$ cat config.mk
export PLATFORM = asap7
export DESIGN_NAME = bg_frames_draw
export DESIGN_NICKNAME = d
export VERILOG_FILES = /design/src/rtl/bg_draw_pkg.sv /design/src/rtl/frame_hit_detect.sv /design/src/rtl/bg_frames_draw.sv
export SDC_FILE = /design/constraint.sdc
export NUM_CORES = 1
export LEC_CHECK = 0
export BUFFER_PORTS_ARGS = -buffer_cell BUFx2_ASAP7_75t_R
export CORE_UTILIZATION = 31
export CORNER = TC
export DETAILED_ROUTE_END_ITERATION = 8
export GPL_ROUTABILITY_DRIVEN = 0
export GPL_TIMING_DRIVEN = 0
export MAX_ROUTING_LAYER = M5
export SLEW_MARGIN = 0
export SYNTH_ARGS = -nofsm -noshare
export SYNTH_HDL_FRONTEND = slang
export SYNTH_HIERARCHICAL = 1
export SYNTH_MINIMUM_KEEP_SIZE = 0
export SYNTH_SLANG_ARGS = --single-unit
$ cat constraint.sdc
# times in ps, capacitances in fF
create_clock -name clk -period 200 [get_ports clk]
set_input_delay 30 -clock clk [delete_from_list [all_inputs] [get_ports clk]]
set_output_delay 30 -clock clk [all_outputs]
set_load 3 [all_outputs]
$ cat src/rtl/bg_draw_pkg.sv
// Shared definitions for the background frame renderer: display mode enum,
// default RGB332 colours and frame-count limits.
package bg_draw_pkg;

  // Pixel coordinates and all frame geometry arithmetic are 11 bits wide.
  localparam int COORD_W    = 11;
  localparam int MAX_FRAMES = 8;
  localparam int IDX_W      = $clog2(MAX_FRAMES);

  typedef enum logic [1:0] {
    MODE_STATIC = 2'b00,
    MODE_BLINK  = 2'b01,
    MODE_CHASE  = 2'b10
  } mode_e;

  // RGB332 colours.
  localparam logic [7:0] DEF_BG_COLOR        = 8'hFF;
  localparam logic [7:0] DEF_FRAME_COLOR     = 8'h00;
  localparam logic [7:0] DEF_HIGHLIGHT_COLOR = 8'hE0;

  // Map the raw mode pins onto a supported mode; unsupported encodings
  // (11, and 10 when chase is not built in) fall back to STATIC.
  function automatic mode_e decode_mode(input logic [1:0] raw, input logic chase_en);
    mode_e m;
    case (raw)
      2'b01:   m = MODE_BLINK;
      2'b10:   m = chase_en ? MODE_CHASE : MODE_STATIC;
      default: m = MODE_STATIC;
    endcase
    return m;
  endfunction

endpackage

$ cat src/rtl/frame_hit_detect.sv
// Combinational hit test for a single concentric frame k. The frame box is
// [o, X-o] x [o, Y-o] with o = BRACKET_OFFSET + K*FRAME_SPACING; a pixel hits
// when it is inside the box and within BORDER_WIDTH of one of its edges.
// Degenerate frames (2*o reaching either frame size) never hit.
module frame_hit_detect import bg_draw_pkg::*; #(
  parameter int K              = 0,
  parameter int X_FRAME_SIZE   = 635,
  parameter int Y_FRAME_SIZE   = 475,
  parameter int BRACKET_OFFSET = 30,
  parameter int FRAME_SPACING  = 10,
  parameter int BORDER_WIDTH   = 1
) (
  input  logic [COORD_W-1:0] i_pixel_x,
  input  logic [COORD_W-1:0] i_pixel_y,
  output logic               o_hit
);

  // Geometry is folded to constants; everything wraps at 11 bits.
  localparam logic [COORD_W-1:0] OFS     = COORD_W'(BRACKET_OFFSET + K * FRAME_SPACING);
  localparam logic [COORD_W-1:0] X_MAX   = COORD_W'(X_FRAME_SIZE);
  localparam logic [COORD_W-1:0] Y_MAX   = COORD_W'(Y_FRAME_SIZE);
  localparam logic [COORD_W-1:0] BW      = COORD_W'(BORDER_WIDTH);
  localparam logic [COORD_W-1:0] TWO_OFS = {OFS[COORD_W-2:0], 1'b0};
  localparam logic [COORD_W-1:0] RIGHT   = X_MAX - OFS;
  localparam logic [COORD_W-1:0] BOTTOM  = Y_MAX - OFS;
  localparam logic [COORD_W-1:0] IN_LIM  = OFS + BW;
  localparam logic               DEGEN   = (TWO_OFS >= X_MAX) || (TWO_OFS >= Y_MAX);

  logic          w_inside;
  logic          w_near_edge;
  logic [COORD_W:0] w_x_plus_bw;
  logic [COORD_W:0] w_y_plus_bw;

  // Edge proximity on the far sides is tested as p + BW > edge to avoid
  // an underflowing subtraction.
  always_comb begin
    w_x_plus_bw = {1'b0, i_pixel_x} + {1'b0, BW};
    w_y_plus_bw = {1'b0, i_pixel_y} + {1'b0, BW};
    w_inside    = (i_pixel_x >= OFS) && (i_pixel_x <= RIGHT) &&
                  (i_pixel_y >= OFS) && (i_pixel_y <= BOTTOM);
    w_near_edge = (i_pixel_x < IN_LIM) || (w_x_plus_bw > {1'b0, RIGHT}) ||
                  (i_pixel_y < IN_LIM) || (w_y_plus_bw > {1'b0, BOTTOM});
    o_hit       = !DEGEN && w_inside && w_near_edge;
  end

endmodule

$ cat src/rtl/bg_frames_draw.sv
// Background renderer drawing NUM_FRAMES concentric rectangular frames with
// STATIC, BLINK and (optionally) CHASE animation. Two-stage pipeline from
// pixel coordinates to registered colour/flags.
// Optional feature macro: BG_FRAMES_CHASE_EN compiles in CHASE mode, the
// chase index register and highlight colouring; without it mode 10 is STATIC.
module bg_frames_draw import bg_draw_pkg::*; #(
  parameter int         X_FRAME_SIZE    = 635,
  parameter int         Y_FRAME_SIZE    = 475,
  parameter int         BRACKET_OFFSET  = 30,
  parameter int         NUM_FRAMES      = 3,
  parameter int         FRAME_SPACING   = 10,
  parameter int         BORDER_WIDTH    = 1,
  parameter int         BLINK_PERIOD    = 30,
  parameter logic [7:0] BG_COLOR        = DEF_BG_COLOR,
  parameter logic [7:0] FRAME_COLOR     = DEF_FRAME_COLOR,
  parameter logic [7:0] HIGHLIGHT_COLOR = DEF_HIGHLIGHT_COLOR
) (
  input  logic               clk,
  input  logic               reset,
  input  logic [COORD_W-1:0] pixelX,
  input  logic [COORD_W-1:0] pixelY,
  input  logic               startOfFrame,
  input  logic [1:0]         mode,
  output logic [7:0]         BG_RGB,
  output logic               bordersDrawReq,
  output logic [IDX_W-1:0]   frameIdx
);

`ifdef BG_FRAMES_CHASE_EN
  localparam logic CHASE_EN = 1'b1;
`else
  localparam logic CHASE_EN = 1'b0;
`endif

  localparam logic [7:0]       TICK_LAST  = 8'(BLINK_PERIOD - 1);
  localparam logic [IDX_W-1:0] CHASE_LAST = IDX_W'(NUM_FRAMES - 1);

  logic [NUM_FRAMES-1:0] w_hit;
  logic [NUM_FRAMES-1:0] r_hit;
  mode_e                 w_next_mode;
  mode_e                 r_active_mode;
  logic [7:0]            r_tick_cnt;
  logic                  w_tick;
  logic                  r_blink_on;
  logic                  w_any;
  logic [IDX_W-1:0]      w_idx;
  logic [7:0]            w_rgb;

  // One hit detector per frame; geometry is resolved at elaboration.
  for (genvar k = 0; k < NUM_FRAMES; k++) begin : g_frame
    frame_hit_detect #(
      .K              (k),
      .X_FRAME_SIZE   (X_FRAME_SIZE),
      .Y_FRAME_SIZE   (Y_FRAME_SIZE),
      .BRACKET_OFFSET (BRACKET_OFFSET),
      .FRAME_SPACING  (FRAME_SPACING),
      .BORDER_WIDTH   (BORDER_WIDTH)
    ) u_hit (
      .i_pixel_x (pixelX),
      .i_pixel_y (pixelY),
      .o_hit     (w_hit[k])
    );
  end

  assign w_next_mode = decode_mode(mode, CHASE_EN);
  assign w_tick      = startOfFrame && (r_tick_cnt == TICK_LAST);

  // Video-frame counter; the wrap pulse is the animation tick.
  always_ff @(posedge clk) begin
    if (reset) begin
      r_tick_cnt <= '0;
    end else if (startOfFrame) begin
      r_tick_cnt <= w_tick ? 8'd0 : r_tick_cnt + 8'd1;
    end
  end

  // Latch mode only at frame start; blink phase sits at 1 outside BLINK and
  // a coincident tick acts on the newly latched mode.
  always_ff @(posedge clk) begin
    if (reset) begin
      r_active_mode <= MODE_STATIC;
      r_blink_on    <= 1'b1;
    end else if (startOfFrame) begin
      r_active_mode <= w_next_mode;
      if (w_next_mode != MODE_BLINK) begin
        r_blink_on <= 1'b1;
      end else if (w_tick) begin
        r_blink_on <= ~r_blink_on;
      end
    end
  end

`ifdef BG_FRAMES_CHASE_EN
  logic [IDX_W-1:0] r_chase_idx;

  // Highlighted frame index, advancing on each tick while in CHASE.
  always_ff @(posedge clk) begin
    if (reset) begin
      r_chase_idx <= '0;
    end else if (startOfFrame) begin
      if (w_next_mode != MODE_CHASE) begin
        r_chase_idx <= '0;
      end else if (w_tick) begin
        r_chase_idx <= (r_chase_idx == CHASE_LAST) ? '0 : r_chase_idx + 1'b1;
      end
    end
  end
`else
  logic w_unused_chase;
  assign w_unused_chase = ^{HIGHLIGHT_COLOR, CHASE_LAST};
`endif

  // Stage 1: capture the per-frame hit vector.
  always_ff @(posedge clk) begin
    if (reset) begin
      r_hit <= '0;
    end else begin
      r_hit <= w_hit;
    end
  end

  // Lowest-index frame wins; colour depends on the animation state, while
  // the hit flag and index depend on geometry alone.
  always_comb begin
    w_any = |r_hit;
    w_idx = '0;
    for (int k = NUM_FRAMES - 1; k >= 0; k--) begin
      if (r_hit[k]) w_idx = IDX_W'(k);
    end
    w_rgb = BG_COLOR;
    if (w_any) begin
      w_rgb = FRAME_COLOR;
      if ((r_active_mode == MODE_BLINK) && !r_blink_on) w_rgb = BG_COLOR;
`ifdef BG_FRAMES_CHASE_EN
      if ((r_active_mode == MODE_CHASE) && (w_idx == r_chase_idx)) w_rgb = HIGHLIGHT_COLOR;
`endif
    end
  end

  // Stage 2: registered outputs.
  always_ff @(posedge clk) begin
    if (reset) begin
      BG_RGB         <= BG_COLOR;
      bordersDrawReq <= 1'b0;
      frameIdx       <= '0;
    end else begin
      BG_RGB         <= w_rgb;
      bordersDrawReq <= w_any;
      frameIdx       <= w_idx;
    end
  end

endmodule

Word-level counts from Yosys, hierarchy flattened
Index checks and enable logic that the tools add are counted.

Eq/ne operators: 4. Magnitude comparators: 24. Mux-type cells: 7. Add/sub/neg operators: 3. Reductions and logical operators: 30. Bitwise operators: 2.

Operators with widths (number): $ge 11x6->1 const B (4); $lt 11x6->1 const B (4); $gt 12x10->1 const B (3); $gt 12x9->1 const B (3); $le 11x10->1 const B (3); $le 11x9->1 const B (3); $add 11x1->12 const B (2); $ge 11x5->1 const B (2); $lt 11x5->1 const B (2); $mux 8 (2); $logic_and 1x1->1 (14); $logic_or 1x1->1 (9); $add 8x1->8 const B (1); $eq 8x5->1 const B (1); $reduce_or 3->1 (2); $eq 2x1->1 const B (2); $mux 1 (4); $reduce_or 2->1 (2); $mux 2 (1); $ne 2x1->1 const B (1); $not 1->1 (2); $reduce_and 2->1 (1); $reduce_bool 2->1 (1); $logic_not 1->1 (1).

Logic and storage cells: 78. Bits in registers: 25.

Depth between registers and ports, before layout
Gate-level depths: netlist of run 1.

Depth in word-level cells: 6. Mapped depth: 6. Mapped depth without buffers: 6.

By module
The synthesis of run 1 kept the hierarchy.

Modules (own cells, without submodules): bg_frames_draw (sequential area each 4.957 sq um, instances 1, area each 10.133 sq um, cells an instance 76); frame_hit_detect (g_frame[2].u_hit) (sequential area each 0.000 sq um, instances 1, area each 3.835 sq um, cells an instance 35); frame_hit_detect (g_frame[1].u_hit) (sequential area each 0.000 sq um, instances 1, area each 3.091 sq um, cells an instance 32); frame_hit_detect (g_frame[0].u_hit) (sequential area each 0.000 sq um, instances 1, area each 3.062 sq um, cells an instance 33).

Worst setup path before layout of run 1
Ideal clock, no wire load.

Kind: reg-to-reg. Start point: register r_tick_cnt[2]. End point: register r_tick_cnt[5]. Path buffers: 0. Path slack: -27.9 ps. Data required time: 181.9 ps. Clock period less this slack: 227.9 ps. Cell stages (with the launch flop): 5. Arrival time: 209.8 ps. Path through: DFFHQNx1 > OR3x1 > OR4x2 > XOR2x2 > AND2x2.

Word-level cells in the longest chain between the ends: 3. Elaborated cells between the ends (all ways): 4. Classes of those cells: 1 x add/sub; 1 x eq/ne; 1 x mux; 1 x reduce/logical.

RTL lines: from (decl) (RTL line bg_frames_draw.sv:42) `logic [7:0] r_tick_cnt;`; from (signal assigned) (RTL line bg_frames_draw.sv:73) `r_tick_cnt <= w_tick ? 8'd0 : r_tick_cnt + 8'd1;`; branches (longest 2 deep; another with $add 8x1->8); $mux 8 * (RTL line bg_frames_draw.sv:73).

Every way passes the cells marked *. A chain may end at the register's enable or synchronous reset.

Worst setup path after layout of run 1
Start point: register r_tick_cnt[3]. End point: register r_tick_cnt[5].

Same word-level chain as after synthesis.

==> results.py, run 1 <==
metrics = {
    "logic_synthesis": {
        "synth_nets": 203,
        "synth_area_sq_um": 20.1,
        "syn_inst": 176,
        "synth_comb_area_leader": "simple AND/OR/NAND/NOR gates",
        "synth_cell_type_count": 32,
        "synth_flop_cell": "DFFHQNx1",
        "postSynthAreaPerCell_sq_um": 0.114,
        "synthXorXnorAreaFrac_pct": 3.19,
        "ys_ff_latch": 17,
        "async_flop_share_pct": 0,
        "synth_compound_area_share_pct": 26.1,
        "synth_fa_ha_area_share_pct": 0,
        "yosysSeqAreaShare_pct": 24.6,
        "yosys.area_share.simple_pct": 38.0,
        "yosysWarningCount": 35,
    },
    "layout": {
        "final_cell_mix": "47 x BUFx2, 22 x INVx1, 17 x DFFHQNx1",
        "layout-drive-gt1-share_pct": 43.6,
        "final_cell_area_sq_um": 25.5,
        "fin_util_pct": 40.8,
        "fin_nets": 253,
        "areaGrowthSynthToFinish_pct": 27.0,
        "antenna_cells": 0,
        "final_common_cell": "BUFx2",
    },
    "setup_path": {
        "cp-end-kind": "register",
        "crit_required_ps": 237,
        "cp-startpoint": "r_tick_cnt[3]",
        "cp.arrival_ps": 247,
        "crit_path_start_kind": "register",
        "critPathMaxFanout": 6,
        "reg2reg_from": "r_tick_cnt[3]",
        "crit_type": "register to register",
    },
    "sta": {
        "slew_violations": 0,
        "rsz0062_at_grt": "true",
        "tns_ps": -15.9,
        "finalClockSkew_ps": 4.28,
        "finalSetupViolations": 3,
        "slew_headroom_pct": 82.4,
        "holdWs_ps": 3.54,
        "worst_slew_pin_slew_ps": 56.2,
        "max_freq_ghz": 4.78,
        "timing_hold_violations_final": 0,
        "period_minus_slack_ps": 209,
        "fin_ws_ps": -9.41,
        "post-route-period-util_pct": 105,
    },
    "route": {
        "vias_per_cell": 6.17,
        "drt_iter0_markers": 31,
        "drt-total-wl_um": 400,
        "drt-pass1-iter-count": 3,
        "ant_nets": 0,
        "vias": 1747,
        "drc": 0,
        "wl_per_cell_um": 1.41,
    },
    "die": {
        "core-area_sq_um": 62.6,
        "dieArea_sq_um": 101,
        "die_x_um": 10.1,
        "rows": 29,
        "start_util_pct": 32.2,
        "die_h_um": 10.1,
        "ioPinCount": 39,
    },
    "clock_tree": {
        "cts_tree": "done",
        "htreeDepth": 1,
        "cts.sinks": 17,
        "root_buffer": "BUFx2",
        "clockBufferDepth": 2,
        "numCtsBuffers": 3,
        "insertion_delay_ps": 45,
        "hold_buffers": 0,
        "clkTransAtPathRegs_ps": 30,
    },
    "global_route": {
        "overflow": 0,
        "track_usage_pct": 6.53,
        "grt_pass1_wl_um": 686,
        "grt_pass1_vias": 1756,
        "grt_max_degree": 15,
    },
    "min_path": {
        "min_from": "reset",
        "min_path_type": "primary input to register",
    },
    "outcome": {
        "violations": "negative setup slack",
        "outcome": "finished, violations left",
    },
    "pwr": {
        "ir_drop_uv": 2110,
        "p_leak_nw": 22.6,
        "p_per_area_nw_per_um2": 8460,
    },
    "placed_design": {
        "place_area_sq_um": 24.5,
        "io_buffers": 37,
        "dp_slack_ps": -50.2,
        "hpwl_um": 310,
    },
    "job": {
        "maxCapViolCount": 0,
    },
}
[cell usage after synthesis (8+ instances only)]
master / instances / share of area (%)
BUFx2: 8 / 2.9
OAI21x1: 8 / 4.6
INVx1: 23 / 5.0
AND4x1: 10 / 5.1
AND3x1: 9 / 3.9
AND2x2: 9 / 3.9
DFFHQNx1: 17 / 25
NOR2x1: 10 / 4.3
AO21x1: 9 / 3.9
OR3x1: 13 / 5.7
OA211x2: 8 / 4.6
[metrics by stage]
stage | power (mW) | cells
after global placement | 0.168 | 271
final | 0.216 | 283
after CTS | 0.216 | 283
after floorplan | 0.140 | 176
after global routing | 0.222 | 283
after detailed placement | 0.168 | 271
[flip-flops by register name, indices dropped and copies added, names as in the netlist]
register / flops
r_active_mode: 1
bordersDrawReq: 1
frameIdx: 2
BG_RGB: 1
r_tick_cnt: 8
r_hit: 3
r_blink_on: 1
[cells by family (layout without fill, tap and decap cells)]
kind of cell              after synthesis  in the layout
AOI/OAI and AO/OA                      44             44
other                                   1              1
xor gates and xnor gates                4              4
DFF                                    17             17
buffers and inverters                  31             80
and+or+nand+nor                        79             79
[critical path, stage by stage (launching register included)]
cell	delay (ps)
DFFHQNx1	59
OR3x1	33
OR4x2	52
XOR2x2	38
AND2x2	19
[repair_timing]
action                     CTS  global route
resized for setup            1             2
setup endpoints to repair   11             6
pin swaps                    2             3
setup buffers                8             0
[worst paths after layout]
path / end / slack (ps) / depth (start not counted)
hold reg to reg: BG_RGB[6] / 54 / 1
setup / recovery: r_tick_cnt[5] / -9 / 4
hold / removal: r_active_mode[0] / 4 / 2
setup reg to reg: r_tick_cnt[5] / -9 / 4
[routing by layer]
layer / up-vias / GRT usage [%] / routed length [um]
M1: 746 / - / -
M2: 914 / 11.8 / 170
M3: 78 / 10.3 / 192
M4: 9 / 1.09 / 30
M5: 0 / 1.01 / 7
M6: 0 / - / 0
M7: - / - / 0
[where the power goes]
| part | internal (mW) | switching (mW) | total (mW) |
|---|---|---|---|
| clock network | 0.0204 | 0.0303 | 0.0507 |
| registers | 0.102 | 0.00209 | 0.105 |
| logic | 0.0284 | 0.0324 | 0.0608 |
| total | 0.151 | 0.0648 | 0.216 |
[area by class of cell]
| type | count | area, sq um |
|---|---|---|
| plain buffers | 8 | 0.583 |
| clock buffers | 4 | 0.292 |
| fillers | 335 | 37.0 |
| inverters | 23 | 1.02 |
| multi-input cells | 127 | 13.5 |
| flip-flops and latches | 17 | 4.96 |
| well taps | 58 | 1.69 |
| tie cells | 1 | 0.0437 |
| repair buffers | 45 | 3.43 |
Power figures use the tool's default switching activity.
==> run 2: changes to the inputs <==
CORE_UTILIZATION = 49   (was 31)
PLACE_DENSITY = 0.78   (was unset)
SETUP_SLACK_MARGIN = 40.0   (was unset)
SKIP_CTS_REPAIR_TIMING = 1   (was unset)
==> results.py, run 2 (synthesized netlist as in run 1, its figures left out) <==
metrics = {
    "sta": {
        "holdWs_ps": 1.98,
        "tns_ps": -41.3,
        "timing_hold_violations_final": 0,
        "rsz0062_at_grt": "true",
        "slew_violations": 0,
        "finalClockSkew_ps": 3.61,
        "slew_headroom_pct": 82.9,
        "worst_slew_pin_slew_ps": 54.7,
        "finalSetupViolations": 4,
        "fin_ws_ps": -18.5,
        "max_freq_ghz": 4.58,
        "period_minus_slack_ps": 219,
        "post-route-period-util_pct": 109,
    },
    "die": {
        "die_h_um": 8.41,
        "die_x_um": 8.41,
        "core-area_sq_um": 39.6,
        "ioPinCount": 39,
        "rows": 23,
        "start_util_pct": 50.8,
        "dieArea_sq_um": 70.7,
    },
    "clock_tree": {
        "clkTransAtPathRegs_ps": 29,
        "htreeDepth": 1,
        "insertion_delay_ps": 45,
        "cts_tree": "done",
        "cts.sinks": 17,
        "numCtsBuffers": 3,
        "clockBufferDepth": 2,
        "root_buffer": "BUFx2",
    },
    "route": {
        "wl_per_cell_um": 1.55,
        "drt-total-wl_um": 433,
        "wl_m4_um": 42,
        "vias": 1832,
        "ant_nets": 0,
        "drt-pass1-iter-count": 2,
        "drc": 0,
        "vias_per_cell": 6.54,
        "drt_iter0_markers": 21,
        "wl_m3_um": 207,
        "wirelength_m2_um": 166,
    },
    "setup_path": {
        "path_buf_inv": 0,
        "critPathMaxFanout": 6,
        "crit_type": "register to register",
        "crit_slowest_cell": "DFFHQNx1",
        "path_cells": "OR3x1 > OR4x2 > XOR2x2 > AND2x2",
        "crit_required_ps": 237,
        "slowest_delay_ps": 66,
        "crit_path_start_kind": "register",
        "crit_family": "simple AND/OR/NAND/NOR gates",
        "cp-end-kind": "register",
        "cp.arrival_ps": 256,
    },
    "placed_design": {
        "io_buffers": 37,
        "hpwl_um": 302,
        "dp_cells": 259,
        "dp_slack_ps": -48.5,
    },
    "job": {
        "maxCapViolCount": 0,
    },
    "pwr": {
        "p_leak_nw": 28.9,
        "p_per_area_nw_per_um2": 8190,
        "ir_drop_uv": 2860,
    },
    "layout": {
        "final_common_cell": "BUFx3",
        "largest_registers": "r_tick_cnt x8, r_hit x3, frameIdx x2",
        "fin_cells": 280,
        "largest_register_ffs": 8,
        "layout-drive-gt1-share_pct": 46.2,
        "fin_nets": 262,
        "final_cell_mix": "27 x BUFx3, 21 x INVx1, 17 x DFFHQNx1",
        "top_register": "r_tick_cnt",
        "areaGrowthSynthToFinish_pct": 39.9,
        "antenna_cells": 0,
    },
    "global_route": {
        "overflow": 0,
        "grt_pass1_wl_um": 640,
        "track_usage_pct": 9.10,
        "grt_max_degree": 15,
        "grt_pass1_vias": 1638,
    },
    "outcome": {
        "violations": "negative setup slack",
        "outcome": "finished, violations left",
    },
    "min_path": {
        "min_path_type": "primary input to register",
    },
}
==> run 2: cell count changes in the layout (fill, tap and decap cells not counted) <==
| cell | change |
|---|---|
| BUFx3 | +17 |
| BUFx12f | +3 |
| BUFx4f | +7 |
| BUFx2 | -34 |
| INVx2 | +1 |
| BUFx6f | +16 |
| INVx1 | -1 |
==> run 2: per-stage QoR <==
step                      total power, mW  util, %  instance area (sq um)
after global placement              0.168     61.1                   24.2
after floorplan                     0.140        -                   20.1
after CTS                           0.215     61.8                   24.5
after global routing                0.237     71.1                   28.2
final                               0.231     71.1                   28.2
after detailed placement            0.168     61.1                   24.2
==> run 2: final timing paths <==
check / start / endpoint / slack (ps) / depth (start not counted)
max: r_tick_cnt[3] / r_tick_cnt[5] / -19 / 4
min: reset / r_active_mode[0] / 2 / 2
max reg2reg: r_tick_cnt[3] / r_tick_cnt[5] / -19 / 4
min reg2reg: r_active_mode[0] / BG_RGB[6] / 54 / 1
==> run 2: where the power goes <==
group          switching, mW  internal [mW]
sequential           0.00207          0.102
clock                 0.0302         0.0204
combinational         0.0345         0.0409
total                 0.0668          0.164
==> run 2: metal layers <==
layer / vias to the layer above / part of all wire, % / GRT usage [%]
M1: 764 / - / -
M2: 945 / 38 / 16.3
M3: 111 / 48 / 13.2
M6: 0 / 0 / -
M4: 12 / 9.7 / 1.92
M5: 0 / 3.9 / 2.58
M7: - / 0 / -
==> run 2: cell type report <==
cell class	count	area [sq um]
timing repair buffer	54	6.27
inverter	23	1.04
buffer	8	0.685
clock buffer	4	0.292
tap	46	1.34
tie	1	0.0437
multi-input combinational	127	13.5
sequential	17	4.96
fill	194	11.4
==> run 3: changes to the inputs <==
CTS_CLUSTER_DIAMETER = 10   (was unset)
GPL_TIMING_DRIVEN = unset   (was 0)
RECOVER_POWER = 25   (was unset)
==> results.py, run 3 (synthesized netlist as in run 1, its figures left out) <==
metrics = {
    "global_route": {
        "overflow": 0,
        "grt_use_m3_pct": 16.4,
        "m4_usage_pct": 1.68,
        "grt.m2_usage_pct": 19.1,
        "top_usage_layer": "M2",
        "grt_pass1_vias": 1823,
        "grt_max_degree": 10,
        "grt_pass1_wl_um": 752,
        "track_usage_pct": 10.7,
    },
    "route": {
        "drt-total-wl_um": 474,
        "drc": 0,
        "wl_m4_um": 39,
        "vias": 1961,
        "wirelength_m2_um": 188,
        "wl_m3_um": 230,
        "wl_per_cell_um": 1.58,
        "vias_per_cell": 6.54,
        "drt_iter0_markers": 50,
        "ant_nets": 0,
        "drt-pass1-iter-count": 2,
    },
    "die": {
        "dieArea_sq_um": 70.7,
        "rows": 23,
        "die_x_um": 8.41,
        "ioPinCount": 39,
        "start_util_pct": 50.8,
        "die_h_um": 8.41,
        "core-area_sq_um": 39.6,
    },
    "layout": {
        "top_register": "r_tick_cnt",
        "fin_cells": 300,
        "final_cell_mix": "45 x BUFx3, 23 x BUFx2, 22 x INVx1",
        "final_common_cell": "BUFx3",
        "areaGrowthSynthToFinish_pct": 47.2,
        "fin_nets": 282,
        "final_cell_area_sq_um": 29.6,
        "layout-drive-gt1-share_pct": 50.4,
        "largest_registers": "r_tick_cnt x8, r_hit x3, frameIdx x2",
        "antenna_cells": 0,
        "largest_register_ffs": 8,
    },
    "sta": {
        "period_minus_slack_ps": 209,
        "finalClockSkew_ps": 3.22,
        "slew_headroom_pct": 80.8,
        "fin_ws_ps": -8.58,
        "rsz0062_at_grt": "true",
        "max_freq_ghz": 4.79,
        "post-route-period-util_pct": 104,
        "tns_ps": -13.7,
        "worst_slew_pin_slew_ps": 61.5,
        "finalSetupViolations": 2,
        "slew_violations": 0,
        "timing_hold_violations_final": 0,
    },
    "clock_tree": {
        "cts_tree": "done",
        "clockBufferDepth": 2,
        "cts.sinks": 17,
        "numCtsBuffers": 3,
        "root_buffer": "BUFx2",
        "htreeDepth": 1,
        "insertion_delay_ps": 44,
        "clkTransAtPathRegs_ps": 30,
    },
    "setup_path": {
        "crit_path_start_kind": "register",
        "critPathMaxFanout": 5,
        "cp-end-kind": "register",
        "crit_required_ps": 236,
        "cp.arrival_ps": 245,
        "crit_type": "register to register",
    },
    "pwr": {
        "p_leak_nw": 29.9,
        "ir_drop_uv": 2750,
        "p_per_area_nw_per_um2": 8100,
    },
    "job": {
        "maxCapViolCount": 0,
    },
    "placed_design": {
        "io_buffers": 37,
        "place_area_sq_um": 27.2,
        "dp_cells": 292,
        "hpwl_um": 390,
    },
    "outcome": {
        "outcome": "finished, violations left",
        "violations": "negative setup slack",
    },
    "min_path": {
        "min_path_type": "primary input to register",
    },
}
-- run 3: changes by cell type in the layout (fill, tap and decap cells not counted) --
cell	change
BUFx2	+10
BUFx3	+18
BUFx6f	-3
BUFx4f	-5
AND5x1	-1
INVx1	+1
INVx3	+1
AND5x2	+1
INVx2	-2
-- run 3: final cells by class --
class / count / area (sq um)
Clock buffer: 4 / 0.292
Tap cell: 46 / 1.34
Multi-Input combinational cell: 127 / 13.7
Inverter: 23 / 1.04
Tie cell: 1 / 0.0437
Sequential cell: 17 / 4.96
Timing Repair Buffer: 82 / 8.24
Fill cell: 207 / 9.96
-- run 3: path summary, 6_finish.rpt --
path	start	end	slack [ps]	cells after the start
min reg2reg	r_active_mode[0]	BG_RGB[6]	54	1
max	r_tick_cnt[3]	r_tick_cnt[5]	-9	4
min	mode[1]	r_active_mode[0]	10	3
max reg2reg	r_tick_cnt[3]	r_tick_cnt[5]	-9	4
-- run 3: metal layers --
metal / vias up / part of all wire [%]
M3: 112 / 49
M7: - / 0
M5: 0 / 3.4
M6: 0 / 0
M4: 16 / 8.2
M2: 1029 / 40
M1: 804 / -
-- run 3: stage by stage --
stage	util (%)	power (mW)	setup WS [ps]	hold slack, ps
6_report	74.8	0.240	-8.58	10.2
5_1_grt	74.8	0.247	-12.6	9.50
4_1_cts	69.4	0.232	-10.1	1.10
3_5_place_dp	68.6	0.184	-34.0	53.5
3_3_place_gp	68.6	0.182	-31.6	53.3
2_1_floorplan	-	0.140	-20.8	26.5
-- run 3: power breakdown --
part / internal [mW] / switching, mW
Combinational: 0.0465 / 0.0373
Sequential: 0.102 / 0.00178
Clock: 0.0204 / 0.0315
-- run 3: worst max-delay path, stage by stage (launching register included) --
cell      delay [ps]
DFFHQNx1          59
OR3x1             34
OR4x2             52
XOR2x2            38
AND2x2            19
